==> src/rtl/ls_pkg.sv <==
// Shared definitions for the load/store execution pipe.
// Holds opcode encodings, the pipe FSM state type and the store-buffer entry layout.
package ls_pkg;

  // Width of the store-buffer entry fields; must equal the DATA_W of the pipe instance.
  localparam int unsigned LS_DATA_W = 16;

  localparam logic [3:0] OP_LW = 4'b0100;
  localparam logic [3:0] OP_SW = 4'b0101;

  typedef enum logic [1:0] {
    IDLE,
    LD_REQ,
    LD_WAIT,
    LD_KILL
  } ls_state_e;

  typedef struct packed {
    logic [LS_DATA_W-1:0] addr;
    logic [LS_DATA_W-1:0] data;
  } sb_entry_t;

endpackage

==> src/rtl/ls_store_buffer.sv <==
// Circular store buffer for the load/store pipe.
// Ports:
//   clk, rst      clock, asynchronous active-high reset
//   enq, enq_entry  push an {addr, data} entry (ignored when full)
//   deq           pop the head entry (ignored when empty)
//   query_addr    address compared against every valid entry
//   match         per-entry hit vector for query_addr
//   head          oldest entry
//   empty, full   occupancy flags
//   count         number of valid entries
module ls_store_buffer
  import ls_pkg::*;
#(
  parameter int unsigned SB_DEPTH = 4,
  localparam int unsigned PTR_W = $clog2(SB_DEPTH),
  localparam int unsigned CNT_W = PTR_W + 1
) (
  input  logic                 clk,
  input  logic                 rst,
  input  logic                 enq,
  input  sb_entry_t            enq_entry,
  input  logic                 deq,
  input  logic [LS_DATA_W-1:0] query_addr,
  output logic [SB_DEPTH-1:0]  match,
  output sb_entry_t            head,
  output logic                 empty,
  output logic                 full,
  output logic [CNT_W-1:0]     count
);

  localparam logic [CNT_W-1:0] DepthCnt = CNT_W'(SB_DEPTH);

  sb_entry_t               mem_q [SB_DEPTH];
  logic [SB_DEPTH-1:0]     valid_q;
  logic [PTR_W-1:0]        wr_ptr_q, rd_ptr_q;
  logic [CNT_W-1:0]        count_q, count_d;
  logic                    enq_ok, deq_ok;

  assign empty  = (count_q == '0);
  assign full   = (count_q == DepthCnt);
  assign enq_ok = enq && !full;
  assign deq_ok = deq && !empty;
  assign head   = mem_q[rd_ptr_q];
  assign count  = count_q;

  always_comb begin
    for (int i = 0; i < SB_DEPTH; i++) begin
      match[i] = valid_q[i] && (mem_q[i].addr == query_addr);
    end
  end

  always_comb begin
    count_d = count_q;
    unique case ({enq_ok, deq_ok})
      2'b10:   count_d = count_q + CNT_W'(1);
      2'b01:   count_d = count_q - CNT_W'(1);
      default: count_d = count_q;
    endcase
  end

  // Pointers wrap naturally because SB_DEPTH is a power of two.
  always_ff @(posedge clk or posedge rst) begin
    if (rst) begin
      wr_ptr_q <= '0;
      rd_ptr_q <= '0;
      count_q  <= '0;
      valid_q  <= '0;
      for (int i = 0; i < SB_DEPTH; i++) begin
        mem_q[i] <= '0;
      end
    end else begin
      count_q <= count_d;
      if (enq_ok) begin
        mem_q[wr_ptr_q]   <= enq_entry;
        valid_q[wr_ptr_q] <= 1'b1;
        wr_ptr_q          <= wr_ptr_q + PTR_W'(1);
      end
      if (deq_ok) begin
        valid_q[rd_ptr_q] <= 1'b0;
        rd_ptr_q          <= rd_ptr_q + PTR_W'(1);
      end
    end
  end

endmodule

==> src/rtl/ls_pipe_unit.sv <==
// Load/store execution pipe between the load/store reservation station and the CDB.
// Ports:
//   clk, rst                      clock, asynchronous active-high reset
//   flush                         kills the in-flight load and any pending CDB result
//   iss_*                         issue handshake and operands from the reservation station
//   mem_req_*                     memory request handshake (we = 1 for store drains)
//   mem_rsp_valid, mem_rsp_data   load response
//   cdb_*                         result register with valid/ready handshake
//   sb_count                      store buffer occupancy
module ls_pipe_unit
  import ls_pkg::*;
#(
  parameter int unsigned DATA_W   = 16,
  parameter int unsigned TAG_W    = 5,
  parameter int unsigned SB_DEPTH = 4
) (
  input  logic                        clk,
  input  logic                        rst,
  input  logic                        flush,
  input  logic                        iss_valid,
  output logic                        iss_ready,
  input  logic [DATA_W-1:0]           iss_pc,
  input  logic [3:0]                  iss_opcode,
  input  logic [DATA_W-1:0]           iss_base,
  input  logic [DATA_W-1:0]           iss_offset,
  input  logic [DATA_W-1:0]           iss_data,
  input  logic [TAG_W-1:0]            iss_tag,
  output logic                        mem_req_valid,
  input  logic                        mem_req_ready,
  output logic                        mem_req_we,
  output logic [DATA_W-1:0]           mem_req_addr,
  output logic [DATA_W-1:0]           mem_req_wdata,
  input  logic                        mem_rsp_valid,
  input  logic [DATA_W-1:0]           mem_rsp_data,
  output logic                        cdb_valid,
  input  logic                        cdb_ready,
  output logic [DATA_W-1:0]           cdb_pc,
  output logic [DATA_W-1:0]           cdb_pc_next,
  output logic [DATA_W-1:0]           cdb_data,
  output logic [3:0]                  cdb_opcode,
  output logic [TAG_W-1:0]            cdb_tag,
  output logic                        cdb_zero,
  output logic [$clog2(SB_DEPTH):0]   sb_count
);

  ls_state_e              state_q, state_d;
  logic [DATA_W-1:0]      ld_pc_q, ld_addr_q;
  logic [TAG_W-1:0]       ld_tag_q;

  logic                   cdb_valid_q, cdb_valid_d;
  logic [DATA_W-1:0]      cdb_pc_q, cdb_pc_d;
  logic [DATA_W-1:0]      cdb_pc_next_q, cdb_pc_next_d;
  logic [DATA_W-1:0]      cdb_data_q, cdb_data_d;
  logic [3:0]             cdb_opcode_q, cdb_opcode_d;
  logic [TAG_W-1:0]       cdb_tag_q, cdb_tag_d;
  logic                   cdb_zero_q, cdb_zero_d;

  logic [DATA_W-1:0]      iss_addr;
  logic                   accept, is_lw, is_sw;
  logic                   ld_req, st_req, ld_done;
  logic                   sb_enq, sb_deq, sb_empty, sb_full;
  logic [SB_DEPTH-1:0]    sb_match;
  sb_entry_t              sb_head, sb_new;

  assign iss_addr = iss_base + iss_offset;
  assign is_lw    = (iss_opcode == OP_LW);
  assign is_sw    = (iss_opcode == OP_SW);

  assign iss_ready = (state_q == IDLE) && !cdb_valid_q && !flush && (!is_sw || !sb_full);
  assign accept    = iss_valid && iss_ready;

  // A load may not pass a buffered store to the same address.
  assign ld_req  = (state_q == LD_REQ) && !(|sb_match) && !flush;
  // Stores drain whenever the load does not own the port and no load response is outstanding.
  assign st_req  = !ld_req && !sb_empty && (state_q != LD_WAIT) && (state_q != LD_KILL);
  assign ld_done = (state_q == LD_WAIT) && mem_rsp_valid && !flush;

  assign sb_enq      = accept && is_sw;
  assign sb_deq      = st_req && mem_req_ready;
  assign sb_new.addr = iss_addr;
  assign sb_new.data = iss_data;

  ls_store_buffer #(
    .SB_DEPTH (SB_DEPTH)
  ) u_store_buffer (
    .clk        (clk),
    .rst        (rst),
    .enq        (sb_enq),
    .enq_entry  (sb_new),
    .deq        (sb_deq),
    .query_addr (ld_addr_q),
    .match      (sb_match),
    .head       (sb_head),
    .empty      (sb_empty),
    .full       (sb_full),
    .count      (sb_count)
  );

  always_comb begin
    mem_req_valid = ld_req || st_req;
    mem_req_we    = st_req;
    mem_req_addr  = '0;
    mem_req_wdata = '0;
    if (ld_req) begin
      mem_req_addr = ld_addr_q;
    end else if (st_req) begin
      mem_req_addr  = sb_head.addr;
      mem_req_wdata = sb_head.data;
    end
  end

  always_comb begin
    state_d = state_q;
    unique case (state_q)
      IDLE:    if (accept && is_lw) state_d = LD_REQ;
      LD_REQ: begin
        if (flush) state_d = IDLE;
        else if (ld_req && mem_req_ready) state_d = LD_WAIT;
      end
      LD_WAIT: begin
        // A response coinciding with flush is simply dropped; nothing further is owed.
        if (mem_rsp_valid) state_d = IDLE;
        else if (flush) state_d = LD_KILL;
      end
      LD_KILL: if (mem_rsp_valid) state_d = IDLE;
      default: state_d = IDLE;
    endcase
  end

  always_comb begin
    cdb_valid_d   = cdb_valid_q;
    cdb_pc_d      = cdb_pc_q;
    cdb_pc_next_d = cdb_pc_next_q;
    cdb_data_d    = cdb_data_q;
    cdb_opcode_d  = cdb_opcode_q;
    cdb_tag_d     = cdb_tag_q;
    cdb_zero_d    = cdb_zero_q;
    if (flush || (cdb_valid_q && cdb_ready)) begin
      cdb_valid_d   = 1'b0;
      cdb_pc_d      = '0;
      cdb_pc_next_d = '0;
      cdb_data_d    = '0;
      cdb_opcode_d  = '0;
      cdb_tag_d     = '0;
      cdb_zero_d    = 1'b0;
    end else if (ld_done) begin
      cdb_valid_d   = 1'b1;
      cdb_pc_d      = ld_pc_q;
      cdb_pc_next_d = ld_pc_q + DATA_W'(1);
      cdb_data_d    = mem_rsp_data;
      cdb_opcode_d  = OP_LW;
      cdb_tag_d     = ld_tag_q;
      cdb_zero_d    = (mem_rsp_data == '0);
    end else if (accept && is_sw) begin
      cdb_valid_d   = 1'b1;
      cdb_pc_d      = iss_pc;
      cdb_pc_next_d = iss_pc + DATA_W'(1);
      cdb_data_d    = '0;
      cdb_opcode_d  = OP_SW;
      cdb_tag_d     = iss_tag;
      cdb_zero_d    = 1'b0;
    end
  end

  always_ff @(posedge clk or posedge rst) begin
    if (rst) begin
      state_q       <= IDLE;
      ld_pc_q       <= '0;
      ld_addr_q     <= '0;
      ld_tag_q      <= '0;
      cdb_valid_q   <= 1'b0;
      cdb_pc_q      <= '0;
      cdb_pc_next_q <= '0;
      cdb_data_q    <= '0;
      cdb_opcode_q  <= '0;
      cdb_tag_q     <= '0;
      cdb_zero_q    <= 1'b0;
    end else begin
      state_q       <= state_d;
      if (accept && is_lw) begin
        ld_pc_q   <= iss_pc;
        ld_addr_q <= iss_addr;
        ld_tag_q  <= iss_tag;
      end
      cdb_valid_q   <= cdb_valid_d;
      cdb_pc_q      <= cdb_pc_d;
      cdb_pc_next_q <= cdb_pc_next_d;
      cdb_data_q    <= cdb_data_d;
      cdb_opcode_q  <= cdb_opcode_d;
      cdb_tag_q     <= cdb_tag_d;
      cdb_zero_q    <= cdb_zero_d;
    end
  end

  assign cdb_valid   = cdb_valid_q;
  assign cdb_pc      = cdb_pc_q;
  assign cdb_pc_next = cdb_pc_next_q;
  assign cdb_data    = cdb_data_q;
  assign cdb_opcode  = cdb_opcode_q;
  assign cdb_tag     = cdb_tag_q;
  assign cdb_zero    = cdb_zero_q;

endmodule

==> config.mk <==
export PLATFORM = ihp-sg13g2
export DESIGN_NAME = ls_pipe_unit
export DESIGN_NICKNAME = d
export VERILOG_FILES = /design/src/rtl/ls_pkg.sv /design/src/rtl/ls_store_buffer.sv /design/src/rtl/ls_pipe_unit.sv
export SDC_FILE = /design/constraint.sdc
export NUM_CORES = 1
export LEC_CHECK = 0
export ABC_AREA = 1
export ABC_CLOCK_PERIOD_IN_PS = 6000
export BUFFER_PORTS_ARGS = -buffer_cell sg13g2_buf_2
export CAP_MARGIN = 20
export CORE_MARGIN = 24
export CORE_UTILIZATION = 34
export CTS_CLUSTER_DIAMETER = 120
export CTS_CLUSTER_SIZE = 8
export DETAILED_ROUTE_END_ITERATION = 10
export GPL_ROUTABILITY_DRIVEN = 1
export PLACE_DENSITY_LB_ADDON = 0.12
export SETUP_SLACK_MARGIN = 0.2
export SLEW_MARGIN = 20
export SYNTH_ARGS = -nofsm -noshare
export SYNTH_HDL_FRONTEND = slang
export SYNTH_SLANG_ARGS = --single-unit
==> constraint.sdc <==
create_clock -name clk -period 6 [get_ports clk]
set_clock_uncertainty 0.15 [all_clocks]
set_input_delay 0.3 -clock clk [delete_from_list [all_inputs] [get_ports clk]]
set_output_delay 0.3 -clock clk [all_outputs]
set_load 0.02 [all_outputs]
Word level (Yosys, flattened, before mapping)
Cells that the tools add are included.
{ "classes": {"addsub": 7, "n_mul": 0, "div": 0, "order_cmp": 7, "n_eq_ne": 18, "shift": 0, "n_mux": 45, "n_bitwise": 5, "reduce_logical": 42} }
{ "ops": {"columns": ["cell", "count"], "rows": [
  ["16-bit 2-to-1 mux", 13],
  ["128-bit bitwise mux", 1],
  ["32-bit 2-to-1 mux", 3],
  ["32-bit binary-select mux with 2-bit select", 1],
  ["32-bit demux with 2-bit select", 1],
  ["16-bit == test", 4],
  ["16-bit by 1-bit adder with 16-bit output (second input constant)", 2],
  ["1-bit logical AND", 25],
  ["4-bit 2-to-1 mux", 5],
  ["16-bit adder", 1],
  ["16-bit logical NOT", 1],
  ["5-bit 2-to-1 mux", 3],
  ["2-bit 2-to-1 mux", 6],
  ["4-bit by 3-bit == test with 1-bit output (second input constant)", 2],
  ["1-bit 2-to-1 mux", 8],
  ["2-bit one-hot mux with 4 select lines", 1],
  ["1-bit logical NOT", 7],
  ["2-bit == test (second input constant)", 3],
  ["3-bit greater-or-equal comparator (second input constant)", 2],
  ["2-bit by 3-bit < comparator with 1-bit output (second input constant)", 2],
  ["2-bit inequality test (second input constant)", 3],
  ["2-bit inverter with 3-bit output", 2],
  ["3-bit one-hot mux with 2 select lines", 1],
  ["2-bit by 1-bit adder with 2-bit output (second input constant)", 2],
  ["20 further kinds", 25]
]} }
{ "totals": {"reg_bits": 237, "latchBits": 0, "ram_bits": 0, "mem_bits_ro": 0, "out_inout_bits": 97, "elab_cells": 147, "n_memories": 0} }

Longest topological paths before layout
Gate-level depths: netlist of run 1.
{ "depth": {"depth_word": 14, "mapped_depth": 20, "mapped_depth_nobuf": 20} }

By module
Synthesis of run 1 repeated with hierarchy kept, for this count alone.
{ "unflattened": {"hier_cells": 1471, "hier_area_um2": 22337.1} }
{ "modules_own_cells": {"columns": ["module", "n_inst", "cells_each", "area_per_inst_um2"], "rows": [
  ["ls_store_buffer", 1, 808, 13047.5],
  ["ls_pipe_unit", 1, 663, 9289.5]
]} }

Worst setup path before layout of run 1
No wires, ideal clock.
{ "synth_path": {"kind": "input to register", "from": "input port mem_rsp_valid", "to": "register cdb_pc_next_q[15], in the netlist cdb_pc_next[15]", "setup_ps": 125, "arrival_time_ps": 1895, "slack_ps": 3829, "path_stages": 19, "n_path_buf": 2, "cell_sequence": "and3_1 buf_2 nand2_2 buf_8 a21oi_2 nand3_1 nor2_2 nand3_1 nor2_2 nand2b_2 nor2_2 nand3_1 or2_1 nor2_2 nand2b_2 nor2_2 inv_2 nand2_2 nand3_1"} }
{ "synth_between": {"elab_chain_cells": 4, "elab_cells_between_ends": 5} }
{ "synth_rtl": {"columns": ["element", "line_no", "text"], "rows": [
  ["start: declaration", "ls_pipe_unit.sv:33", "input logic mem_rsp_valid,"],
  ["1-bit logical AND * (2 in series)", "ls_pipe_unit.sv:76", "assign ld_done = (state_q == LD_WAIT) && mem_rsp_valid && !flush;"],
  ["16-bit 2-to-1 mux", "ls_pipe_unit.sv:146", "end else if (ld_done) begin"],
  ["16-bit 2-to-1 mux", "ls_pipe_unit.sv:138", "if (flush || (cdb_valid_q && cdb_ready)) begin"],
  ["end signal: assignment", "ls_pipe_unit.sv:187", "cdb_pc_next_q <= cdb_pc_next_d;"],
  ["end: declaration", "ls_pipe_unit.sv:52", "logic [DATA_W-1:0] cdb_pc_next_q, cdb_pc_next_d;"]
]} }
Every way passes the cells marked *; elsewhere a longest branch is shown, timed or not.
A chain may end at the register's enable or synchronous reset.

Final worst setup path of run 1
{ "layout_path": {"from": "register ld_addr_q[12]", "to": "output port mem_req_addr[9]"} }
{ "layout_between": {"elab_chain_cells": 12, "elab_cells_between_ends": 18} }
{ "layout_rtl": {"columns": ["element", "line_no", "text"], "rows": [
  ["start: declaration", "ls_pipe_unit.sv:47", "logic [DATA_W-1:0] ld_pc_q, ld_addr_q;"],
  ["start signal: assignment", "ls_pipe_unit.sv:182", "ld_addr_q <= iss_addr;"],
  ["16-bit == test", "ls_store_buffer.sv:48", "match[i] = valid_q[i] && (mem_q[i].addr == query_addr);"],
  ["1-bit logical AND", "ls_store_buffer.sv:48", null],
  ["4-bit OR reduction *", "ls_pipe_unit.sv:73", "assign ld_req = (state_q == LD_REQ) && !(|sb_match) && !flush;"],
  ["1-bit logical NOT *", "ls_pipe_unit.sv:73", null],
  ["1-bit logical AND * (2 in series)", "ls_pipe_unit.sv:73", null],
  ["1-bit logical NOT", "ls_pipe_unit.sv:75", "assign st_req = !ld_req && !sb_empty && (state_q != LD_WAIT) && (state_q != LD_KILL);"],
  ["1-bit logical AND (3 in series)", "ls_pipe_unit.sv:75", null],
  ["16-bit 2-to-1 mux", "ls_pipe_unit.sv:106", "end else if (st_req) begin"],
  ["16-bit 2-to-1 mux *", "ls_pipe_unit.sv:104", "if (ld_req) begin"],
  ["end: declaration", "ls_pipe_unit.sv:31", "output logic [DATA_W-1:0] mem_req_addr,"]
]} }
Marks and branches as above.

==> impl_metrics.csv, run 1 <==
group,metric,value,unit
critical_path,rr_worst_depth,15,
sta,fin_crit,2.913,ns
clocking,cts_tree,"done",
worst_hold_path,worst_hold_startpoint,"mem_rsp_data[10]",
sta,slew_viol_final,0,
synthesis,syn_avg_cell_area,15.26,um^2
grt,antenna_found_initial,0,
clocking,insertion_delay,0.30,ns
finish,postLayoutCoreUtil,40.77,%
synthesis,ys_seq_area_share,53.59,%
sta,finalSetupTns,0,ns
grt,grt_pass1_vias,10760,
clocking,clock_sinks,234,
synthesis,synth_xor_area_share,3.393,%
route,ant_nets,0,
power,p_total,5.151,mW
synthesis,syn_area,21390,um^2
clocking,path_clk_slew,0.03,ns
power,power.leakage,2395,nW
finish,area_delta_synth_final,17.32,%
run,maxCapViolations,0,
power,powerDensity,205.2,nW/um^2
grt,grt_pass1_wl,77810,um
place,gp_congestion,0.5248,
clocking,ctsHtreeMaxLevel,3,
critical_path,r2r-start,"state_q[1]",
route,dr.pass1.iters,4,
sta,relSlewSlack,69.81,%
clocking,postCtsSetupRepairBufs,0,
outcome,status,"finished clean",
synthesis,synth_comb_area_leader,"compound AO/OA/AOI/OAI gates",
place,dp_cells,1632,
sta,drv_fanout,0,
finish,drive_gt1_share,14.63,%
critical_path,critPathLaunch,"ld_addr_q[12]",
clocking,root_buffer,"buf_8",
sta,max_freq,343.3,MHz
critical_path,r2r_end,"u_store_buffer.mem_q[36]",
sta,setup_violations,0,
finish,stdcell_count,1675,
worst_hold_path,worstHoldPathCells,3,
route,wire_per_inst,31.26,um
worst_hold_path,hold_path.class,"primary input to flip-flop",
place,dp_hpwl,42140,um
die,start_util,34.75,%
grt,gr-total-overflow,0,
clocking,cts_resized,0,
critical_path,critPathArrivalTime,2.46,ns
route,vias,10180,
sta,fin_hold_ws,0.03194,ns
clocking,cts_buffers,39,
die,io_pins,193,
clocking,cts.path.max_buffers,3,
synthesis,synth_compound_area_share,17.85,%
sta,post-route-period-util,48.54,%
die,die-area,89310,um^2
worst_hold_path,min_to,"cdb_data[10]",
route,vias_per_cell,6.079,
sta,tightest_slew,0.7570,ns
grt,grt_start_max_net_pins,9,
place,placed_cell_area,23370,um^2
die,die_h,298.8,um
grt,grt_use_total,7.562,%
synthesis,ys_ff_latch,234,
synthesis,synth-simple-area-share,17.36,%
place,place_ws,3.268,ns
die,rows,65,
sta,hold_viol,0,
finish,final_common_cell,"dfrbpq_1",
critical_path,worstSetupEndpointType,"output port",
critical_path,crit_path_max_fanout,8,
sta,grt_setup_unrepaired,"false",
die,n_tap_cell,0,
route,first_iter_violations,511,
critical_path,slowest_stage,"dfrbpq_1",
finish,final_cell_mix,"dfrbpq_1 (234), buf_2 (190), nand2_1 (185), inv_1 (161), nor2_1 (161)",
synthesis,synth_cell_types,31,
sta,setup_ws,3.088,ns
critical_path,crit_type,"flip-flop to output port",
place,numPortBuffers,190,
synthesis,synth.mux.area_fraction,0.4241,%
finish,antenna_cells,0,
synthesis,netlist_instances,1402,
finish,nets,1770,
route,drc_errors,0,
critical_path,rrSetupSlack,3.44,ns
power,vdd_drop_max,4032,uV
finish,fin_area,25100,um^2
die,core,61560,um^2
critical_path,slowest_delay,0.25,ns
critical_path,crit_chain,"xnor2_1, nand3_1, nor4_1, nand4_1, nor3_1, nor2_1, a21oi_1, inv_1, buf_1, o21ai_1, buf_2",
critical_path,worst_ep_required_time,5.55,ns
route,routed_wl,52360,um
die,dieWidth,298.8,um
critical_path,start_kind,"flip-flop",
synthesis,yosys_warnings,1,
==> report_power, final <==
| group | internal (mW) | switching [mW] |
|---|---|---|
| clock | 0.908 | 0.480 |
| combinational | 0.379 | 0.679 |
| sequential | 2.53 | 0.170 |
==> flip-flops by register name, indices dropped and copies added (netlist names), 5 cells and up <==
signal,flops
cdb_pc,16
u_store_buffer.mem_q,128
cdb_tag,5
ld_tag_q,5
ld_pc_q,16
ld_addr_q,16
cdb_pc_next,16
cdb_data,16
==> synth_stat cells <==
| master | number | area share (%) |
|---|---|---|
| nor2b_1 | 6 | 0.25 |
| buf_2 | 1 | 0.042 |
| inv_2 | 2 | 0.068 |
| a21oi_2 | 2 | 0.14 |
| xor2_1 | 25 | 1.7 |
| nand2b_1 | 13 | 0.55 |
| and2_1 | 3 | 0.13 |
| a221oi_1 | 7 | 0.48 |
| nand2_2 | 2 | 0.10 |
| a21oi_1 | 152 | 6.4 |
| mux2_1 | 5 | 0.42 |
| nand3_1 | 52 | 2.2 |
| nand2b_2 | 2 | 0.14 |
| dfrbpq_1 | 234 | 54 |
| buf_1 | 86 | 2.9 |
| xnor2_1 | 25 | 1.7 |
| tielo | 1 | 0.034 |
| inv_1 | 161 | 4.1 |
| nand4_1 | 8 | 0.41 |
| buf_8 | 2 | 0.22 |
| nor2_1 | 161 | 5.5 |
| nand3b_1 | 1 | 0.059 |
| or2_1 | 9 | 0.38 |
| nor3_1 | 11 | 0.47 |
| nand2_1 | 185 | 6.3 |
| nor2_2 | 5 | 0.25 |
| a22oi_1 | 80 | 4.1 |
| and3_1 | 2 | 0.12 |
| a21o_1 | 27 | 1.6 |
| o21ai_1 | 121 | 5.1 |
| nor4_1 | 11 | 0.56 |
==> critical path: cells and delay by family (launching register included) <==
kind,cells,cell delay [ns]
AOI/OAI and AO/OA,2,0.40
buffers and inverters,3,0.54
DFF,1,0.25
and+or+nand+nor,5,0.80
xor gates and xnor gates,1,0.19
==> what timing repair did <==
action / CTS / global route
hold buffers: 0 / 1
setup endpoints to repair: 0 / 0
endpoints found under the hold margin: 0 / 1
==> logic make-up after synthesis <==
kind of cell              after synthesis
buffers and inverters                 252
xor gates and xnor gates               50
muxes                                   5
and+or+nand+nor                       471
other                                   1
AOI/OAI and AO/OA                     389
DFF                                   234
==> per-layer routing <==
metal / wire length [um] / up-vias / global-route usage (%) / share of wire, %
Metal5: 0 / - / 0 / 0
Metal4: 1039 / 0 / 0.03351 / 2.0
Metal3: 24930 / 111 / 13.11 / 48
Metal2: 26390 / 4704 / 17.50 / 50
Metal1: - / 5368 / - / -
==> area by class of cell <==
cell class                 instances  area [um^2]
inverter                         163        890.9
clock buffer                      42         1709
sequential                       234        11460
timing repair buffer             319         2669
multi-input combinational        915         8352
tie                                2        14.52
fill                            3900        36460
==> worst max path at each step <==
stage                                           to  depth (start not counted)  slack (ns)
final                              mem_req_addr[9]                         11        3.09
after global routing              mem_req_wdata[5]                         12        2.90
after CTS                         mem_req_addr[13]                         12        3.07
after detailed placement  u_store_buffer.mem_q[32]                         18        3.27
after global placement    u_store_buffer.mem_q[34]                         18        3.38
after floorplan                        cdb_data[0]                          1        1.38
No activity file was read; power rests on OpenSTA's default activity.
==> run 2: changes to the inputs <==
ABC_CLOCK_PERIOD_IN_PS = 2500   (was 6000)
clock period = 2.5 ns   (was 6 ns; I/O delays follow)
==> run 2 against run 1 <==
Against the previous run:
- die area unchanged
- global-route usage up 0.32 points
- total power up 150%
- core utilization up 2.5 points
- sequential cell count unchanged
- cell area up 6.1%
- clock power up 140%
- sequential share of layout area down 2.6 points
- first-iteration DRC count down 11%
- sequential power up 140%
- critical endpoint is now cdb_pc_next[15]
- largest cell class unchanged
==> impl_metrics.csv, run 2 (synthesis results as in run 1) <==
group,metric,value,unit
outcome,status,"finished clean",
place,place_ws,0.1655,ns
finish,largest_reg_flops,128,
die,start_util,34.75,%
place,gp_congestion,0.5281,
clocking,ctsHtreeMaxLevel,3,
finish,stdcell_count,1768,
die,dieWidth,298.8,um
sta,grt_setup_unrepaired,"true",
finish,area_delta_synth_final,24.42,%
critical_path,critPathArrivalTime,2.27,ns
route,drc_errors,0,
critical_path,crit_chain,"inv_2, and3_2, nand2_2, a21oi_2, nand3_1, nor2_2, nand3_1, nor2_2, nand2b_2, nor2_2, nand3_1, or2_1, nor2_2, nand2b_2, nor2_2, inv_2, nand2_2, nand3_1",
clocking,path_clk_slew,0.03,ns
critical_path,start_kind,"flip-flop",
finish,nets,1863,
sta,hold_viol,0,
finish,final_common_cell,"dfrbpq_1",
critical_path,crit_top_cell,"nor2_2",
critical_path,slowest_stage,"dfrbpq_2",
sta,fin_hold_ws,0.03771,ns
power,powerDensity,476.5,nW/um^2
die,core,61560,um^2
grt,gr-total-overflow,0,
worst_hold_path,hold_path.class,"primary input to flip-flop",
clocking,cts_buffers,39,
sta,tightest_slew,0.4726,ns
power,power.leakage,2330,nW
die,rows,65,
grt,grt_pass1_wl,81250,um
route,vias,10690,
finish,final_cell_mix,"dfrbpq_1 (227), buf_2 (203), nand2_1 (183), nor2_1 (159), inv_1 (157)",
die,die_h,298.8,um
place,placed_cell_area,23570,um^2
route,routed_wl,54550,um
clocking,insertion_delay,0.30,ns
place,numPortBuffers,190,
grt,grt_start_max_net_pins,9,
power,p_total,12.68,mW
place,dp_cells,1655,
route,first_iter_violations,453,
sta,drv_fanout,0,
clocking,clock_sinks,234,
finish,regMostFlops,"u_store_buffer.mem_q",
critical_path,rr_worst_depth,18,
critical_path,path_buf_inv,2,
sta,setup_ws,0.2503,ns
run,maxCapViolations,0,
sta,setup_violations,0,
clocking,root_buffer,"buf_8",
critical_path,crit_path_max_fanout,8,
worst_hold_path,worstHoldPathCells,5,
die,die-area,89310,um^2
finish,fin_area,26620,um^2
sta,post-route-period-util,89.99,%
grt,antenna_found_initial,0,
die,n_tap_cell,0,
grt,grt_use_total,7.882,%
critical_path,crit_type,"flip-flop to flip-flop",
sta,relSlewSlack,81.15,%
critical_path,crit_cells,18,
critical_path,worstSetupEndpointType,"flip-flop",
route,wire_per_inst,30.85,um
clocking,cts.path.max_buffers,3,
sta,max_freq,444.5,MHz
critical_path,slowest_delay,0.19,ns
critical_path,critPathTopFamily,"simple AND/OR/NAND/NOR gates",
grt,grt_pass1_vias,11360,
finish,drive_gt1_share,17.02,%
die,io_pins,193,
route,vias_per_cell,6.048,
power,vdd_drop_max,7108,uV
route,dr.pass1.iters,4,
finish,postLayoutCoreUtil,43.24,%
sta,fin_crit,2.250,ns
place,dp_hpwl,43120,um
critical_path,worst_ep_required_time,2.52,ns
finish,antenna_cells,0,
sta,slew_viol_final,0,
route,ant_nets,0,
sta,finalSetupTns,0,ns
clocking,cts_tree,"done",
-- run 2: changes by cell type in the layout (fill, tap and decap cells not counted), sizes merged --
cell	delta
buf	+37
dlygate4sd3	+56
-- run 2: worst reg2reg max path: stages (launching register included) --
cell      delay [ns]
dfrbpq_2        0.19
inv_2           0.04
and3_2          0.16
nand2_2         0.13
a21oi_2         0.11
nand3_1         0.18
nor2_2          0.11
nand3_1         0.13
nor2_2          0.09
nand2b_2        0.06
nor2_2          0.08
nand3_1         0.15
or2_1           0.17
nor2_2          0.09
nand2b_2        0.08
nor2_2          0.08
inv_2           0.05
nand2_2         0.03
nand3_1         0.06
-- run 2: path summary, 6_finish.rpt --
| kind | start | endpoint | slack, ns |
|---|---|---|---|
| setup / recovery | state_q[0] | cdb_pc_next[15] | 0.25 |
| hold / removal | iss_offset[2] | u_store_buffer.mem_q[18] | 0.04 |
| setup reg to reg | state_q[0] | cdb_pc_next[15] | 0.25 |
| hold reg to reg | cdb_data[14] | cdb_data[14] | 0.14 |
| max in group asynchronous | rst | u_store_buffer.mem_q[36] | 1.13 |
| min in group asynchronous | rst | cdb_pc_next[2] | 0.30 |
-- run 2: what timing repair did --
action / 4_1_cts / 5_1_grt
pin swaps: 5 / 22
endpoints found under the hold margin: 116 / 0
hold buffers: 57 / 0
setup buffers: 2 / 12
resized for setup: 21 / 40
endpoints found under the setup margin: 34 / 97
-- run 2: power by group --
part | switching, mW | total (mW) | internal [mW]
sequential | 0.385 | 6.47 | 6.09
combinational | 1.77 | 2.88 | 1.10
clock | 1.15 | 3.33 | 2.18
total | 3.31 | 12.7 | 9.37
-- run 2: area by class of cell --
type,instances,area [um^2]
Fill cell,3802,34950
Timing Repair Buffer,412,4035
Multi-Input combinational cell,915,8477
Clock buffer,42,1709
Sequential cell,234,11480
Tie cell,2,14.52
Inverter,163,905.4
-- run 2: routing by layer --
metal | wire length (um) | part of all wire, % | GRT usage, % | up-vias
Metal1 | - | - | - | 5576
Metal2 | 27980 | 51 | 18.33 | 4986
Metal3 | 25700 | 47 | 13.62 | 130
Metal4 | 863 | 1.6 | 0 | 0
Metal5 | 0 | 0 | 0 | -
==> run 3: changes to the inputs <==
SYNTH_HIERARCHICAL = 1   (was unset)
==> run 3 against run 2 <==
Against the previous run:
- clock-buffer cell count did not move
- non-clock buffer count rose by 20
- area after synthesis rose by 4.4%
- first-iteration DRC count rose by 5.1%
- worst setup slack improved by 0.082 ns
- via count rose by 2.7%
- sequential cell count did not move
- global-route usage fell by 0.53 points
- cell area rose by 1.7%
- combinational power fell by 15%
- hold slack got worse by 0.0099 ns
==> impl_metrics.csv, run 3 <==
group,metric,value,unit
outcome,status,"finished clean",
route,wl_metal2,26920,um
route,ant_nets,0,
die,io_pins,193,
critical_path,r2r-start,"state_q[1]",
finish,largest_reg_flops,128,
route,routed_wl,53750,um
power,combPwrFrac,20.4,%
clocking,path_clk_slew,0.03,ns
power,vdd_drop_max,10990,uV
synthesis,yosys-top-cells-count,"nand2_1 (357), o21ai_1 (251), dfrbpq_1 (234)",
synthesis,yosysMostFrequentCell,"nand2_1",
worst_hold_path,worst_hold_startpoint,"flush",
grt,antenna_found_initial,0,
worst_hold_path,hold_path.class,"primary input to flip-flop",
finish,fin_area,27060,um^2
route,highest_layer,"Metal4",
clocking,insertion_delay,0.30,ns
synthesis,ys_ff_latch,234,
synthesis,synth_area_leaders,"dfrbpq_1 (51%), nand2_1 (12%), o21ai_1 (10%)",
critical_path,crit_path_max_fanout,6,
sta,setup_ws,0.3320,ns
clocking,cts.path.max_buffers,3,
synthesis,post-synth-top-area-fraction,51.32,%
place,place_ws,0.1864,ns
clocking,cts_buffers,39,
die,die_h,304.3,um
critical_path,crit_top_cell,"nor2_2",
place,placed_cell_area,23900,um^2
place,gp_congestion,0.5580,
power,switching_share,24.96,%
synthesis,syn_area,22340,um^2
route,wire_per_inst,28.80,um
synthesis,yosys_warnings,4,
sta,grt_setup_unrepaired,"true",
grt,grt_pass1_vias,11460,
sta,slew_viol_final,0,
grt,gr-total-overflow,0,
clocking,cts_tree,"done",
grt,grt_start_max_net_pins,9,
synthesis,ys_seq_area_share,51.32,%
die,start_util,34.42,%
finish,final_common_cell,"nand2_1",
die,n_tap_cell,0,
synthesis,syn_avg_cell_area,15.19,um^2
route,dr.pass1.iters,5,
power,switching_power,2.994,mW
sta,hold_viol,0,
critical_path,critPathArrivalTime,2.19,ns
critical_path,start_kind,"flip-flop",
place,dp_hpwl,42250,um
sta,finalSetupTns,0,ns
finish,antenna_cells,0,
power,power.leakage,2502,nW
finish,nets,1961,
sta,max_freq,461.3,MHz
worst_hold_path,worstHoldPathCells,4,
clocking,root_buffer,"buf_8",
power,powerDensity,443.3,nW/um^2
critical_path,crit_type,"flip-flop to flip-flop",
finish,drive_gt1_share,17.04,%
route,wl_metal3,25920,um
sta,relSlewSlack,86.69,%
synthesis,post-synth-top-area-cell,"dfrbpq_1",
grt,grt_pass1_wl,79960,um
critical_path,worst_ep_required_time,2.52,ns
power,p_total,12.00,mW
finish,regMostFlops,"u_store_buffer/mem_q",
critical_path,worstSetupEndpointType,"flip-flop",
sta,drv_fanout,0,
run,maxCapViolations,0,
sta,tightest_slew,0.3336,ns
worst_hold_path,min_to,"state_q[1]",
sta,post-route-period-util,86.72,%
synthesis,ys.flop_type,"dfrbpq_1",
place,numPortBuffers,190,
route,vias_per_cell,5.883,
route,vias,10980,
critical_path,slowest_delay,0.19,ns
route,first_iter_violations,476,
finish,area_delta_synth_final,21.12,%
die,core,64920,um^2
critical_path,r2r_end,"cdb_pc_next[14]",
critical_path,slowest_stage,"dfrbpq_2",
die,rows,67,
finish,final_cell_mix,"nand2_1 (356), o21ai_1 (251), dfrbpq_1 (221), buf_2 (205), inv_1 (180)",
synthesis,netlist_instances,1471,
die,die-area,92620,um^2
critical_path,rrSetupSlack,0.33,ns
critical_path,crit_chain,"nand2_2, nor3_2, nor2_1, a21o_1, nor2_2, inv_2, nor2_2, inv_2, nor2_2, nand2b_2, or2_2, nor2_2, nand2b_2, nor2_2, nand2b_2, nor2_2, nand2b_2, nor2_2, nand2b_2, nor2_2, buf_1, o21ai_1",
power,power_frac_seq,51.7,%
power,p_int,8.999,mW
clocking,clock_sinks,234,
route,drc_errors,0,
sta,setup_violations,0,
die,dieWidth,304.3,um
finish,postLayoutCoreUtil,41.68,%
grt,grt_use_total,7.355,%
sta,fin_crit,2.168,ns
critical_path,rr_worst_depth,22,
synthesis,synth_cell_types,34,
route,dr_wl_metal4,905,um
power,pwr-share-clk,27.9,%
clocking,ctsHtreeMaxLevel,3,
==> run 3: changes by cell type after synthesis, sizes merged, moves of 14 or more <==
cell | before | now
nand2 | 187 | 368
o21ai | 121 | 251
a21oi | 154 | 25
nor2 | 166 | 65
inv | 163 | 194
nor2b | 6 | 25
a21o | 27 | 9
a22oi | 80 | 96
nand3 | 52 | 38
==> run 3: layer usage <==
layer	vias to the layer above	track usage, %
Metal1	5754	-
Metal2	5084	16.79
Metal3	139	12.97
Metal4	0	0
Metal5	-	0
==> run 3: repair_timing <==
| action | CTS | global route |
|---|---|---|
| resized for setup | 8 | 41 |
| setup endpoints to repair | 30 | 58 |
| hold endpoints to repair | 123 | 0 |
| hold buffers | 64 | 0 |
| setup buffers | 0 | 30 |
| pin swaps | 0 | 10 |
==> run 3: per-stage QoR <==
step                cells  hold WS, ns
global placement     1730       0.1276
floorplan            1472      0.07439
CTS                  1836     0.004719
global route         1866      0.03385
detailed placement   1730       0.1303
finish               1866      0.02786
==> run 3: how the worst max path moves through the flow <==
stage | startpoint | end | slack (ns)
2_1_floorplan | rst | cdb_data[0] | 0.38
3_5_place_dp | iss_offset[0] | u_store_buffer/mem_q[63] | 0.19
6_report | state_q[1] | cdb_pc_next[14] | 0.33
4_1_cts | ld_addr_q[5] | mem_req_wdata[11] | 0.22
5_1_grt | state_q[1] | cdb_pc_next[15] | 0.14
3_3_place_gp | iss_offset[0] | u_store_buffer/mem_q[31] | 0.23
==> run 3: cell families after synthesis <==
group,synth area share [%]
buf+inv,10.41
flops,51.32
mux,0.4874
xor+xnor,2.209
compound gates,16.63
simple gates,18.92
other cells,0.03249
==> run 3: layout make-up <==
type / instances / area, um^2
Timing Repair Buffer: 432 / 4191
Inverter: 194 / 1085
Tie cell: 2 / 14.52
Clock buffer: 42 / 1709
Sequential cell: 234 / 11490
Fill cell: 4126 / 37860
Multi-Input combinational cell: 962 / 8571
==> run 3: critical path: cells and delay by family, from the launching register on <==
family / cells / cell delay, ns
buffers and inverters: 3 / 0.16
DFF: 1 / 0.19
AOI/OAI and AO/OA: 2 / 0.19
and+or+nand+nor: 17 / 1.36
==> run 3: power groups by stage <==
stage | Sequential [mW] | Clock, mW | Combinational, mW
global route | 6.26 | 3.53 | 2.73
floorplan | 6.18 | 0 | 1.32
CTS | 6.19 | 3.39 | 2.33
finish | 6.20 | 3.35 | 2.45
global placement | 6.22 | 0 | 2.22
detailed placement | 6.22 | 0 | 2.22
